<file path="config.mk">
export PLATFORM = asap7
export DESIGN_NAME = microcode_sequencer_flat
export DESIGN_NICKNAME = d
export VERILOG_FILES = /design/src/rtl/microcode_sequencer_if.sv /design/src/rtl/microcode_sequencer.sv /design/src/flat_wrapper.sv
export SDC_FILE = /design/constraint.sdc
export NUM_CORES = 1
export LEC_CHECK = 0
export BUFFER_PORTS_ARGS = -buffer_cell BUFx2_ASAP7_75t_R
export CAP_MARGIN = 20
export CORE_MARGIN = 1
export CORE_UTILIZATION = 47
export CORNER = BC
export DETAILED_ROUTE_END_ITERATION = 16
export HOLD_SLACK_MARGIN = 3.0
export PLACE_DENSITY = 0.83
export SLEW_MARGIN = 20
export SYNTH_ARGS = -nofsm -noshare
export SYNTH_HDL_FRONTEND = slang
export SYNTH_SLANG_ARGS = --single-unit
</file>
<file path="constraint.sdc">
# times in ps, capacitances in fF
create_clock -name clk -period 240 [get_ports clk]
set_clock_uncertainty 15 [all_clocks]
set_input_delay 60 -clock clk [delete_from_list [all_inputs] [get_ports clk]]
set_output_delay 60 -clock clk [all_outputs]
set_load 2 [all_outputs]
</file>
<file path="src/rtl/microcode_sequencer_if.sv">
// ROM fetch port and datapath issue/status port of the microcode sequencer.
// Latency: none (wires only); ROM_data is expected the cycle after ROM_readEnable.
// Backpressure: datapath applies dp_ready against dp_valid; ROM port has no backpressure.
interface microcode_sequencer_if #(
  parameter int ROM_addressBits = 6,
  parameter int RF_addressBits  = 3
);
  localparam int W = 5 + 2*RF_addressBits;

  logic                       ROM_readEnable;
  logic [ROM_addressBits-1:0] ROM_address;
  logic [W-1:0]               ROM_data;
  logic                       dp_valid;
  logic                       dp_ready;
  logic [3:0]                 dp_opcode;
  logic [RF_addressBits-1:0]  dp_rd;
  logic [RF_addressBits-1:0]  dp_rs;
  logic                       zero_flag;
  logic                       neg_flag;

  // Sequencer side.
  modport master (
    output ROM_readEnable, ROM_address, dp_valid, dp_opcode, dp_rd, dp_rs,
    input  ROM_data, dp_ready, zero_flag, neg_flag
  );

  // ROM / datapath side.
  modport slave (
    input  ROM_readEnable, ROM_address, dp_valid, dp_opcode, dp_rd, dp_rs,
    output ROM_data, dp_ready, zero_flag, neg_flag
  );
endinterface

</file>
<file path="src/rtl/microcode_sequencer.sv">
// Fetches, decodes and executes microcode words; issues ALU ops and resolves branches.
// Latency: 3 cycles per instruction (FETCH, DECODE, EXECUTE) plus dp_ready stall cycles.
// Backpressure: an ALU op holds EXECUTE with stable dp_* fields until dp_valid & dp_ready.
module microcode_sequencer #(
  parameter int ROM_addressBits = 6,
  parameter int RF_addressBits  = 3
) (
  input  logic                  clk,
  input  logic                  rst_n,
  input  logic                  start,
  microcode_sequencer_if.master bus,
  output logic                  busy,
  output logic                  done,
  output logic                  illegal_op
);
  localparam int W = 5 + 2*RF_addressBits;
  localparam logic [ROM_addressBits-1:0] PC_ONE = 1;

  localparam logic [3:0] OP_NOP  = 4'd0;
  localparam logic [3:0] OP_JMP  = 4'd8;
  localparam logic [3:0] OP_JZ   = 4'd9;
  localparam logic [3:0] OP_JN   = 4'd10;
  localparam logic [3:0] OP_HALT = 4'd11;

  typedef enum logic [2:0] {
    S_IDLE, S_FETCH, S_DECODE, S_EXECUTE, S_HALT
  } state_t;

  state_t                     state, state_nxt;
  logic [ROM_addressBits-1:0] pc, pc_nxt;
  logic [W-1:0]               ir;
  logic                       ir_load;

  logic [3:0]                 ir_opc;
  logic [RF_addressBits-1:0]  ir_rd;
  logic [RF_addressBits-1:0]  ir_rs;
  logic [ROM_addressBits-1:0] ir_target;
  logic [ROM_addressBits-1:0] pc_inc;

  assign ir_opc    = ir[W-1:W-4];
  assign ir_rd     = ir[2*RF_addressBits:RF_addressBits+1];
  assign ir_rs     = ir[RF_addressBits:1];
  assign ir_target = ir[ROM_addressBits-1:0];
  assign pc_inc    = pc + PC_ONE;

  logic                      rd_en;
  logic                      dp_vld;
  logic [3:0]                dp_opc;
  logic [RF_addressBits-1:0] dp_rd_q;
  logic [RF_addressBits-1:0] dp_rs_q;

  assign bus.ROM_readEnable = rd_en;
  assign bus.ROM_address    = pc;
  assign bus.dp_valid       = dp_vld;
  assign bus.dp_opcode      = dp_opc;
  assign bus.dp_rd          = dp_rd_q;
  assign bus.dp_rs          = dp_rs_q;

  // State, program counter and instruction register; reset aborts any operation at once.
  always_ff @(posedge clk or negedge rst_n) begin
    if (!rst_n) begin
      state <= S_IDLE;
      pc    <= '0;
      ir    <= '0;
    end else begin
      state <= state_nxt;
      pc    <= pc_nxt;
      if (ir_load) ir <= bus.ROM_data;
    end
  end

  // Next-state, next-pc and all outputs decoded from the current state and instruction.
  always_comb begin
    state_nxt  = state;
    pc_nxt     = pc;
    ir_load    = 1'b0;
    rd_en      = 1'b0;
    dp_vld     = 1'b0;
    dp_opc     = 4'd0;
    dp_rd_q    = '0;
    dp_rs_q    = '0;
    busy       = 1'b0;
    done       = 1'b0;
    illegal_op = 1'b0;
    case (state)
      S_IDLE: begin
        if (start) begin
          pc_nxt    = '0;
          state_nxt = S_FETCH;
        end
      end
      S_FETCH: begin
        busy      = 1'b1;
        rd_en     = 1'b1;
        state_nxt = S_DECODE;
      end
      S_DECODE: begin
        busy      = 1'b1;
        ir_load   = 1'b1;
        state_nxt = S_EXECUTE;
      end
      S_EXECUTE: begin
        busy = 1'b1;
        if (ir_opc >= 4'd1 && ir_opc <= 4'd7) begin
          // ALU op: fields come straight from the IR, so they stay stable while stalled.
          dp_vld  = 1'b1;
          dp_opc  = ir_opc;
          dp_rd_q = ir_rd;
          dp_rs_q = ir_rs;
          if (bus.dp_ready) begin
            pc_nxt    = pc_inc;
            state_nxt = S_FETCH;
          end
        end else begin
          state_nxt = S_FETCH;
          case (ir_opc)
            OP_NOP:  pc_nxt = pc_inc;
            OP_JMP:  pc_nxt = ir_target;
            OP_JZ:   pc_nxt = bus.zero_flag ? ir_target : pc_inc;
            OP_JN:   pc_nxt = bus.neg_flag  ? ir_target : pc_inc;
            OP_HALT: state_nxt = S_HALT;
            default: begin
              // Reserved opcodes behave as NOP but are flagged.
              pc_nxt     = pc_inc;
              illegal_op = 1'b1;
            end
          endcase
        end
      end
      S_HALT: begin
        done = 1'b1;
        if (start) begin
          pc_nxt    = '0;
          state_nxt = S_FETCH;
        end
      end
      default: state_nxt = S_IDLE;
    endcase
  end
endmodule

</file>
<file path="src/flat_wrapper.sv">
// flat-port wrapper written by rule: the top's interface ports become plain ports
module microcode_sequencer_flat 
#(
  parameter int ROM_addressBits = 6,
  parameter int RF_addressBits  = 3
)
  (clk, rst_n, start, busy, done, illegal_op, bus_ROM_readEnable, bus_ROM_address, bus_dp_valid, bus_dp_opcode, bus_dp_rd, bus_dp_rs, bus_ROM_data, bus_dp_ready, bus_zero_flag, bus_neg_flag);
  microcode_sequencer_if #(.ROM_addressBits(ROM_addressBits), .RF_addressBits(RF_addressBits)) bus_i ();
  input  logic clk;
  input  logic rst_n;
  input  logic start;
  output logic busy;
  output logic done;
  output logic illegal_op;
  output wire logic [$bits(bus_i.ROM_readEnable)-1:0] bus_ROM_readEnable;
  output wire logic [$bits(bus_i.ROM_address)-1:0] bus_ROM_address;
  output wire logic [$bits(bus_i.dp_valid)-1:0] bus_dp_valid;
  output wire logic [$bits(bus_i.dp_opcode)-1:0] bus_dp_opcode;
  output wire logic [$bits(bus_i.dp_rd)-1:0] bus_dp_rd;
  output wire logic [$bits(bus_i.dp_rs)-1:0] bus_dp_rs;
  input wire logic [$bits(bus_i.ROM_data)-1:0] bus_ROM_data;
  input wire logic [$bits(bus_i.dp_ready)-1:0] bus_dp_ready;
  input wire logic [$bits(bus_i.zero_flag)-1:0] bus_zero_flag;
  input wire logic [$bits(bus_i.neg_flag)-1:0] bus_neg_flag;
  assign bus_ROM_readEnable = bus_i.ROM_readEnable;
  assign bus_ROM_address = bus_i.ROM_address;
  assign bus_dp_valid = bus_i.dp_valid;
  assign bus_dp_opcode = bus_i.dp_opcode;
  assign bus_dp_rd = bus_i.dp_rd;
  assign bus_dp_rs = bus_i.dp_rs;
  assign bus_i.ROM_data = bus_ROM_data;
  assign bus_i.dp_ready = bus_dp_ready;
  assign bus_i.zero_flag = bus_zero_flag;
  assign bus_i.neg_flag = bus_neg_flag;
  microcode_sequencer #(.ROM_addressBits(ROM_addressBits), .RF_addressBits(RF_addressBits)) u_core (.clk(clk), .rst_n(rst_n), .start(start), .bus(bus_i), .busy(busy), .done(done), .illegal_op(illegal_op));
endmodule
</file>
## Yosys cells after proc, flatten, opt, wreduce, memory -nomap -nowiden

Index checks and enable logic that the tools add are counted.

- Register bits after elaboration: 20
- Input port bits: 17
- Output and inout bits: 21

- $add $sub $neg: 1
- Magnitude comparators: 2
- Equal/unequal tests: 11
- Mux-type cells: 27
- Reduce and logical (&&, ||, !) cells: 9

Operator list:

| operator | number |
|---|---|
| 6-bit 2-to-1 mux | 5 |
| 3-bit 2-to-1 mux | 8 |
| 6-bit one-hot mux with 4 select lines | 1 |
| 4-bit == test, second input constant | 4 |
| 3-bit one-hot mux with 4 select lines | 1 |
| 6-bit one-hot mux with 2 select lines | 1 |
| 1-bit 2-to-1 mux | 9 |
| 4-bit 2-to-1 mux | 2 |
| 6-bit by 1-bit adder with 6-bit output, second input constant | 1 |
| 3-bit by 2-bit == test with 1-bit output, second input constant | 2 |
| 5-bit OR reduction | 1 |
| 4-bit by 1-bit >= comparator with 1-bit output, second input constant | 1 |
| 4-bit by 3-bit <= comparator with 1-bit output, second input constant | 1 |
| 4-bit logical NOT | 1 |
| 4-bit AND reduction | 1 |
| 3-bit by 1-bit == test with 1-bit output, second input constant | 1 |
| 3-bit == test, second input constant | 1 |
| 3-bit logical NOT | 1 |
| 3-bit by 2-bit inequality test with 1-bit output, second input constant | 1 |
| 3-bit inequality test, second input constant | 1 |
| 3-bit OR reduction | 1 |
| 2-bit by 1-bit inequality test with 1-bit output, second input constant | 1 |
| 2-bit AND reduction | 1 |
| 2-bit nonzero test | 1 |
| other kinds (2) | 2 |

## Longest topological paths before layout

Gate-level depths: netlist of run 1.

- Depth after elaboration: 5
- Gate-level depth with buffers: 7
- Depth with buffers taken out: 5

## Worst setup path after synthesis of run 1

OpenSTA, ideal clock, no wires.

- Kind: register to output
- Start point: register u_core.ir[7]
- End point: output port bus_dp_opcode[0]
- Data arrival time: 158.5 ps
- Slack: 6.5 ps
- Stages on the path, launching flop included: 6
- Buffers on the path: 1
- Cell sequence: DFFASRHQNx1 > AND3x1 > OR4x1 > OR2x4 > BUFx2 > NOR2x1

- Word-level cells in the longest chain between the ends: 4
- Elaborated cells between the ends (all ways): 5
- Classes of those cells: order compare: 2; mux: 2; reduce/logical: 1

RTL lines:

| what | line | RTL |
|---|---|---|
| start, declared | microcode_sequencer.sv:31 | `logic [W-1:0] ir;` |
| start signal, assigned | microcode_sequencer.sv:68 | `if (ir_load) ir <= bus.ROM_data;` |
| 4-bit by 1-bit >= comparator with 1-bit output / 4-bit by 3-bit <= comparator with 1-bit output (equally long branches) | microcode_sequencer.sv:104 | `if (ir_opc >= 4'd1 && ir_opc <= 4'd7) begin` |
| 1-bit logical AND | microcode_sequencer.sv:104 |  |
| 4-bit 2-to-1 mux * | microcode_sequencer.sv:104 |  |
| 4-bit 2-to-1 mux * | microcode_sequencer.sv:85 | `case (state)` |
| end, declared | flat_wrapper.sv:18 | `output wire logic [$bits(bus_i.dp_opcode)-1:0] bus_dp_opcode;` |

Every way passes the cells marked *; elsewhere a longest branch is shown, timed or not.

## Worst setup path in the final report of run 1

- Start point: register u_core.ir[9]
- End point: output port bus_dp_rd[2]

- Word-level cells in the longest chain between the ends: 4
- Elaborated cells between the ends (all ways): 5
- Classes of those cells: order compare: 2; mux: 2; reduce/logical: 1

RTL lines:

| what | line | RTL |
|---|---|---|
| 4-bit by 1-bit >= comparator with 1-bit output / 4-bit by 3-bit <= comparator with 1-bit output (equally long branches) | microcode_sequencer.sv:104 |  |
| 1-bit logical AND * | microcode_sequencer.sv:104 |  |
| 3-bit 2-to-1 mux * | microcode_sequencer.sv:104 |  |
| 3-bit 2-to-1 mux * | microcode_sequencer.sv:85 |  |
| end, declared | flat_wrapper.sv:19 | `output wire logic [$bits(bus_i.dp_rd)-1:0] bus_dp_rd;` |

Marked as above.

==> metrics.txt, run 1 <==
Reg clk slew, reported paths=25 ps; most common cell after layout, fill and taps aside=BUFx2; Filler cells=208; largest net degree at the start of global routing=23; Final Hold Vio Count=0; first-pass GRT wire length=~590 µm; r2r endpoint=u_core.bus.ROM_address[5]$_DFFE_PN0P_; most frequent cells in the layout=30 x BUFx2, 20 x BUFx3, 20 x DFFASRHQNx1, 20 x TIEHIx1, 19 x NOR2x1; final setup fails=11; Max-Cap Viols=0; P&R area growth vs syn=30.94%; TritonCTS clock tree=done; fin crit share=1.058; Avg Inst Size Synth=~0.14 µm²; reg2reg setup slack=roughly 27 ps; Top Ports=38; outcome=finished with violations; DIE AREA=between 60 and 70 µm²; Routed WL=~350 µm; antenna fix cells=0; Layout Nets=approximately 210; leakage=11.47 nW; cells on worst reg2reg path=6; path type of the worst setup path=flop to output pin; Routed Antenna Nets=0; proportion of layout cells with a drive suffix above 1=0.3810; routed len/inst=~1.5 µm; Worst setup SP type=flop; drt pass-1 iters=3; FF+latch count, synth=20; hpwl dp=around 270 µm; Final Util=0.6400; deepest clock path buffer count=2; Buffers on Ports=36; Via Count=1411; Worst-Margin Slew=77.50 ps; Root Driver=BUFx2; CP required=between 150 and 200 ps; DRC viols=0; Arr. time, crit path=179 ps; Min Hold Slack=14.86 ps; P per Cell Area=~35000 nW/µm²; Max Freq=3.939 GHz; min Tclk post-route=253.9 ps; CP Capture Type=output pin; htree depth=1; GRT Util Overall=0.06825; placed cell areas=between 20 and 25 µm²; initial core utilization=0.4887; Pins Over Slew Limit=0; r2r startpoint=u_core.state[0]$_DFFE_PN0P_; Congestion Overflow GR=0; sequential cell area fraction in the yosys report=0.4280; vias in the first global route=approximately 1400; Place WS=just over 20 ps; synthesis warning total=1; total power=811.7 µW; VDD IR-drop max=roughly 7.0 mV; Clock Latency Late Sink=about 34 ps; failing checks=negative setup slack; Num CTS Buffers=3; Vias/cell=approximately 6.1; Finished Cell Area=about 23 µm²; Die Span X=just over 8 µm; routability cong.=0.5198; Post-Syn Area=roughly 18 µm²; # rows=22; Slew Limit Headroom=0.7578; Synth async-reset ratio=1.000; critical path peak fanout=9; unique cell type count in the Yosys netlist=31; Die Height=around 8.1 µm; core box area=36.25 µm²; Iter 0 DRT Violations=8; main flop type after synthesis=DFFASRHQNx1; HP Class=input pin to asynchronous set/reset pin; CTS sink count=20; Final WS setup=-13.88 ps; RSZ-0062 raised after global routing=yes; Cells after Synth=127
==> layout make-up <==
type | count | area [µm²] | area share
multi-input combinational | 83 | 8.690 | 0.3746
clock buffer | 4 | 0.3937 | 0.01697
timing repair buffer | 47 | 3.718 | 0.1603
inverter | 14 | 0.6124 | 0.02640
tie | 21 | 0.9185 | 0.03960
sequential | 20 | 7.582 | 0.3268
tap | 44 | 1.283 | 0.05531
==> sequential cells by signal, indices dropped and copies added (netlist names) <==
name and cells:
u_core.bus.ROM_address 6, u_core.ir 11, u_core.state 3
==> repair_timing <==
item / CTS / global route
gates cloned: 0 / 0
setup buffers: 1 / 3
hold buffers: 0 / 0
gates resized for setup: 11 / 0
endpoints found under the setup margin: 11 / 12
==> power breakdown <==
group          total (mW)  leakage [nW]  switching (mW)  internal, mW
sequential          0.260          2.24          0.0616         0.198
combinational       0.477          8.94           0.238         0.239
clock              0.0745         0.283          0.0388        0.0357
==> layer usage <==
metal	global-route usage	vias to the layer above	wire [µm]
M6	0	0	0
M7	0	-	0
M5	0.02534	0	16
M4	0.02601	23	41
M1	-	539	-
M3	0.1381	102	170
M2	0.1447	747	123
==> through the flow <==
stage / cells / TNS [ps]
floorplan: 146 / 0
global placement: 225 / 0
detailed placement: 225 / 0
CTS: 230 / -139.2
global route: 233 / -186.7
finish: 233 / -138.0
==> worst max-delay path by stage <==
stage	from	end	cells after the start
final	u_core.ir[9]$_DFFE_PN0P_	bus_dp_rd[2]	5
after global routing	u_core.ir[9]$_DFFE_PN0P_	bus_dp_rd[1]	5
after CTS	u_core.ir[9]$_DFFE_PN0P_	bus_dp_rs[0]	5
after detailed placement	u_core.state[0]$_DFFE_PN0P_	bus_dp_rs[0]	4
after global placement	u_core.state[0]$_DFFE_PN0P_	bus_dp_rs[1]	4
after floorplan	u_core.ir[7]$_DFFE_PN0P_	bus_dp_opcode[0]	5
==> critical path, cell delays in order, from the launching register on <==
cell and delay, ps:
DFFASRHQNx1 47, AND3x1 16, OR4x1 30, OR2x6 26, NOR2x1 9, BUFx3 14
==> kinds of logic after synthesis <==
logic type / share of synthesized area
XOR/XNOR: 0.01811
AND/OR/NAND/NOR: 0.2453
buffers and inverters: 0.08066
flip-flops: 0.4280
other: 0.004938
AO/OA/AOI/OAI: 0.2230
==> cell usage after synthesis, types with 2 or more instances <==
library cell / count / share of area
NAND2x1: 7 / 0.035
OA211x2: 4 / 0.026
OR4x1: 5 / 0.029
INVx1: 14 / 0.035
AO21x1: 11 / 0.054
OA33x2: 2 / 0.016
AND3x1: 9 / 0.044
OR3x1: 2 / 0.0099
OA21x2: 4 / 0.023
AO22x2: 2 / 0.016
NOR2x1: 19 / 0.094
OA22x2: 2 / 0.016
OAI21x1: 4 / 0.026
BUFx6f: 3 / 0.025
BUFx2: 4 / 0.016
DFFASRHQNx1: 20 / 0.43
No activity file was read; power rests on OpenSTA's default activity.
==> run 2, diff against run 1 <==
--- a/config.mk
+++ b/config.mk
@@ -13,6 +13,7 @@
 export DETAILED_ROUTE_END_ITERATION = 16
 export HOLD_SLACK_MARGIN = 3.0
 export PLACE_DENSITY = 0.83
+export REMOVE_ABC_BUFFERS = 1
 export SLEW_MARGIN = 20
 export SYNTH_ARGS = -nofsm -noshare
 export SYNTH_HDL_FRONTEND = slang
==> run 2 against run 1 <==
The flow still finishes with violations (negative setup slack); core utilization rose by 1.5 points; clock power is 29% lower; cell count rose by 1.3%; sequential share of layout area is 0.74 points lower; die area stayed put; setup slack worse by 0.23 ps; non-clock buffer count is 3 higher; final area increased by 2.3%; worst hold slack barely moved; critical path type unchanged.
==> metrics.txt, run 2 (synthesis results as in run 1) <==
outcome=finished with violations; failing checks=negative setup slack; Max-Cap Viols=0; cts-stage hold buffer count=0; min Tclk post-route=between 200 and 300 ps; Max Freq=approximately 3.9 GHz; CP Capture Type=output pin; clock power share=0.064; M4 usage=0.01486; path type of the worst setup path=flop to output pin; deepest clock path buffer count=2; Layout Cells excl Fill=around 240; cells on worst reg2reg path=7; VDD IR-drop max=between 6 and 7 mV; most common cell after layout, fill and taps aside=BUFx2; Reg power frac=0.314; r2r endpoint=u_core.bus.ROM_address[5]$_DFFE_PN0P_; P per Cell Area=between 30000 and 40000 nW/µm²; Die Height=roughly 8.1 µm; CP required=approximately 170 ps; Routed WL=354 µm; HP Class=input pin to asynchronous set/reset pin; vias in the first global route=between 1000 and 1500; proportion of layout cells with a drive suffix above 1=0.4115; max FFs per register=11; Via Count=1395; initial core utilization=0.4887; most frequent cells in the layout=27 x BUFx2, 25 x BUFx3, 20 x DFFASRHQNx1, 20 x TIEHIx1, 18 x NOR2x1; reg2reg setup slack=12 ps; RSZ-0062 raised after global routing=yes; routed len/inst=1.500 µm; hpwl dp=~270 µm; htree depth=1; Reg with most FFs=u_core.ir; Worst-Margin Slew=about 78 ps; Routed Antenna Nets=0; Clock Latency Late Sink=roughly 33 ps; antenna fix cells=0; M3 GRT Util=0.1247; Congestion Overflow GR=0; DIE AREA=roughly 66 µm²; final setup fails=12; Root Driver=BUFx2; CTS sink count=20; Arr. time, crit path=~180 ps; Die Span X=8.139 µm; total power=around 830 µW; net switching fraction of the power=0.4226; routability cong.=0.4879; GR Util M2=0.1258; Reg clk slew, reported paths=23 ps; drt pass-1 iters=2; DP Cell Count=around 230; combinational power share=0.623; gr busiest metal=M2; Layout Nets=around 210; core box area=between 30 and 40 µm²; leakage=12.05 nW; Slew Limit Headroom=0.7570; Iter 0 DRT Violations=27; DRC viols=0; Final WS setup=-14.10 ps; Filler cells=about 200; Worst setup SP type=flop; r2r startpoint=u_core.state[1]$_DFFE_PN0P_; Buffers on Ports=36; Vias/cell=between 5 and 6; first-pass GRT wire length=around 530 µm; # rows=22; largest net degree at the start of global routing=23; Pins Over Slew Limit=0; GRT Util Overall=0.06101; TritonCTS clock tree=done; Num CTS Buffers=3; critical path peak fanout=5; Pint=about 480 µW; Top Ports=38; Final Hold Vio Count=0; fin crit share=1.059; P&R area growth vs syn=33.99%; Psw=between 300 and 400 µW
==> run 2: timing repair <==
item,in CTS,in global routing
pin swaps,1,0
endpoints found under the setup margin,11,12
resized for setup,10,11
cloned,0,1
setup buffers,1,5
endpoints found under the hold margin,0,0
==> run 2: worst max path at each step <==
stage	startpoint	to	slack [ps]	cells after the start
3_5_place_dp	u_core.state[0]$_DFFE_PN0P_	bus_dp_opcode[1]	19	4
4_1_cts	u_core.state[0]$_DFFE_PN0P_	bus_dp_opcode[1]	-13	4
2_1_floorplan	u_core.ir[8]$_DFFE_PN0P_	bus_dp_opcode[0]	20	4
6_report	u_core.state[1]$_DFFE_PN0P_	bus_dp_opcode[0]	-14	4
5_1_grt	u_core.state[1]$_DFFE_PN0P_	bus_dp_opcode[0]	-17	4
3_3_place_gp	u_core.state[0]$_DFFE_PN0P_	bus_dp_rs[0]	21	4
==> run 2: per-stage QoR <==
| stage | hold slack (ps) | TNS [ps] | instance area, µm² | setup slack [ps] | util |
|---|---|---|---|---|---|
| 2_1_floorplan | 28.10 | 0 | 17.73 | 19.65 | - |
| 3_5_place_dp | 37.74 | 0 | 22.34 | 19.35 | 0.6163 |
| 5_1_grt | 15.55 | -157.6 | 23.74 | -16.61 | 0.6549 |
| 4_1_cts | 17.01 | -125.1 | 22.83 | -13.26 | 0.6299 |
| 6_report | 14.90 | -128.7 | 23.74 | -14.10 | 0.6549 |
| 3_3_place_gp | 37.64 | 0 | 22.34 | 21.18 | 0.6163 |
==> run 2: per-layer routing <==
metal / wire length (µm) / share of wire / vias up
M7: 0 / 0 / -
M6: 0 / 0 / 0
M5: 24 / 0.068 / 0
M4: 28 / 0.079 / 28
M3: 180 / 0.51 / 92
M2: 120 / 0.34 / 728
M1: - / - / 547
==> run 2: power groups by stage <==
stage / sequential, mW / clock, mW / combinational (mW)
after floorplan: 0.270 / 0 / 0.334
after global placement: 0.265 / 0 / 0.444
after detailed placement: 0.267 / 0 / 0.449
after CTS: 0.263 / 0.0542 / 0.462
after global routing: 0.264 / 0.0569 / 0.535
final: 0.260 / 0.0530 / 0.516
==> run 2: final cells by class <==
cell class                      instances  area [µm²]  area share
Inverter                               14      0.6561     0.02764
Sequential cell                        20       7.582      0.3194
Multi-Input combinational cell         84       8.996      0.3790
Timing Repair Buffer                   50       4.082      0.1720
Clock buffer                            3      0.2187    0.009214
Tie cell                               21      0.9185     0.03870
Tap cell                               44       1.283     0.05405
==> run 2: worst max-delay path, stage by stage, from the launching register on <==
cell	delay [ps]
DFFASRHQNx1	57
OR4x1	38
OR2x2	26
NOR2x1	9
BUFx3	14
==> run 3, diff against run 2 <==
--- a/config.mk
+++ b/config.mk
@@ -5,6 +5,7 @@
 export SDC_FILE = /design/constraint.sdc
 export NUM_CORES = 1
 export LEC_CHECK = 0
+export ABC_AREA = 1
 export BUFFER_PORTS_ARGS = -buffer_cell BUFx2_ASAP7_75t_R
 export CAP_MARGIN = 20
 export CORE_MARGIN = 1
==> run 3 against run 2 <==
The run still ends with negative setup slack unresolved; cell count grew 8.9%; total power rose by 3.0%; non-clock buffer count did not move; critical path depth rose by 1; worst hold slack improved by 0.20 ps; wire length decreased by 3.1%; register-to-register slack improved by 7 ps; critical path type unchanged; largest cell class unchanged; largest power group unchanged.
==> metrics.txt, run 3 <==
TNS Setup=-99.62 ps; initial core utilization=0.4783; CP required=165 ps; first-pass GRT wire length=around 550 µm; critical path peak fanout=5; P per Cell Area=approximately 34000 nW/µm²; largest area contributor in the netlist=DFFASRHQNx1; RSZ-0062 raised after global routing=yes; failing checks=negative setup slack; antenna fix cells=0; Cells after Synth=roughly 140; # rows=23; slowest CP cell=DFFASRHQNx1; DRC viols=0; top-area cell type share of the netlist area=0.4075; FF+latch count, synth=20; drt pass-1 iters=2; CTS sink count=20; VDD IR-drop max=around 11 mV; path type of the worst setup path=flop to output pin; sequential cell area fraction in the yosys report=0.4075; Final Hold Vio Count=0; synth cell count leaders=20 x DFFASRHQNx1, 17 x NOR2x1, 16 x INVx1; Top Ports=38; cts-stage hold buffer count=0; most frequent cells in the layout=28 x BUFx2, 23 x BUFx3, 20 x DFFASRHQNx1, 20 x TIEHIx1, 17 x NOR2x1; Reg clk slew, reported paths=between 20 and 30 ps; most frequent cell after synthesis=DFFASRHQNx1; Die Height=8.291 µm; Finished Cell Area=between 20 and 30 µm²; Pins Over Slew Limit=0; max FFs per register=11; placed cell areas=23.33 µm²; Die Span X=slightly above 8 µm; Reg with most FFs=u_core.ir; proportion of layout cells with a drive suffix above 1=0.4123; reg2reg setup slack=approximately 19 ps; outcome=finished with violations; TritonCTS clock tree=done; most frequent CP cell=NOR2x2; min Tclk post-route=250.8 ps; largest net degree at the start of global routing=21; Root Driver=BUFx2; leakage=between 10 and 15 nW; Worst setup SP type=flop; P&R area growth vs syn=34.64%; Iter 0 DRT Violations=12; deepest clock path buffer count=2; HP Class=input pin to asynchronous set/reset pin; CP Capture Type=output pin; Via Count=approximately 1300; Max Freq=about 4 GHz; total power=roughly 850 µW; Buffers on Ports=36; Final WS setup=-10.80 ps; hpwl dp=between 200 and 300 µm; core box area=about 40 µm²; unique cell type count in the Yosys netlist=26; routed len/inst=1.335 µm; Cell Chain, Critical Path=NOR2x2 -> NAND2x2 -> NOR2x2 -> AND2x2 -> BUFx3; GRT Util Overall=0.06302; Final Util=0.6439; main flop type after synthesis=DFFASRHQNx1; fin crit share=1.045; vias in the first global route=around 1300; routability cong.=roughly 0.48; Congestion Overflow GR=0; synthesis warning total=1; Avg Inst Size Synth=0.1310 µm²; Num CTS Buffers=3; Routed Antenna Nets=0; Max-Cap Viols=0; Arr. time, crit path=approximately 180 ps; htree depth=1; crit-path max cell delay=57 ps; top area cells in the synthesized netlist=DFFASRHQNx1 41%, NOR2x1 8.0%, AO21x1 7.1%; Slew Limit Headroom=0.7962; Synth async-reset ratio=1.000; Routed WL=between 300 and 400 µm; Post-Syn Area=approximately 19 µm²; Vias/cell=between 5 and 6; Worst-Margin Slew=65.21 ps; Layout Nets=229; Clock Latency Late Sink=between 30 and 40 ps; most common cell after layout, fill and taps aside=BUFx2; DIE AREA=68.74 µm²; final setup fails=10
==> run 3: path summary, 6_finish.rpt <==
kind / from / to / cells after the start
max reg2reg: u_core.state[0]$_DFFE_PN0P_ / u_core.bus.ROM_address[0]$_DFFE_PN0P_ / 9
max: u_core.state[0]$_DFFE_PN0P_ / bus_dp_opcode[2] / 5
min in group clk: bus_ROM_data[5] / u_core.ir[5]$_DFFE_PN0P_ / 2
max in group asynchronous: rst_n / u_core.ir[0]$_DFFE_PN0P_ / 1
min: rst_n / u_core.bus.ROM_address[4]$_DFFE_PN0P_ / 1
min reg2reg: u_core.ir[0]$_DFFE_PN0P_ / u_core.bus.ROM_address[0]$_DFFE_PN0P_ / 2
==> run 3: stage by stage <==
| stage | hold WS [ps] | cells | setup slack, ps |
|---|---|---|---|
| after floorplan | 28.02 | 156 | 34.08 |
| after global placement | 29.02 | 241 | 18.61 |
| after detailed placement | 31.01 | 241 | 16.21 |
| after CTS | 15.54 | 252 | -11.44 |
| after global routing | 14.33 | 257 | -15.79 |
| final | 15.10 | 257 | -10.80 |
==> run 3: what timing repair did <==
item                                    in CTS  in global routing
cloned                                       1                  0
endpoints found under the setup margin      11                 11
setup buffers                                6                  5
pin swaps                                   12                  2
gates resized for setup                     13                  0
==> run 3: critical path: cells and delay by family, from the launching register on <==
family / cells / cell delay (ps)
and+or+nand+nor: 4 / 69
DFF: 1 / 57
buffers and inverters: 1 / 14
==> run 3: logic make-up after synthesis <==
kind of cell | synth area share
AOI/OAI and AO/OA | 0.1771
xor gates and xnor gates | 0.02586
buffers and inverters | 0.08150
DFF | 0.4075
other | 0.004702
and+or+nand+nor | 0.3033
==> run 3: layout make-up <==
class	instances	area, µm²
Clock buffer	4	0.3937
Fill cell	217	13.85
Timing Repair Buffer	50	4.126
Inverter	23	1.123
Multi-Input combinational cell	93	9.564
Tap cell	46	1.341
Tie cell	21	0.9185
Sequential cell	20	7.582
==> run 3: power breakdown <==
part | switching [mW] | leakage (nW) | total, mW | internal (mW)
Sequential | 0.0579 | 2.20 | 0.249 | 0.191
Clock | 0.0388 | 0.283 | 0.0746 | 0.0357
Combinational | 0.283 | 10.8 | 0.530 | 0.247
==> run 3: per-layer routing <==
| layer | up-vias | global-route usage | wire [µm] |
|---|---|---|---|
| M3 | 62 | 0.1363 | 181 |
| M1 | 555 | - | - |
| M2 | 658 | 0.1211 | 117 |
| M7 | - | 0 | 0 |
| M6 | 0 | 0 | 0 |
| M5 | 0 | 0.03523 | 23 |
| M4 | 29 | 0.01524 | 21 |
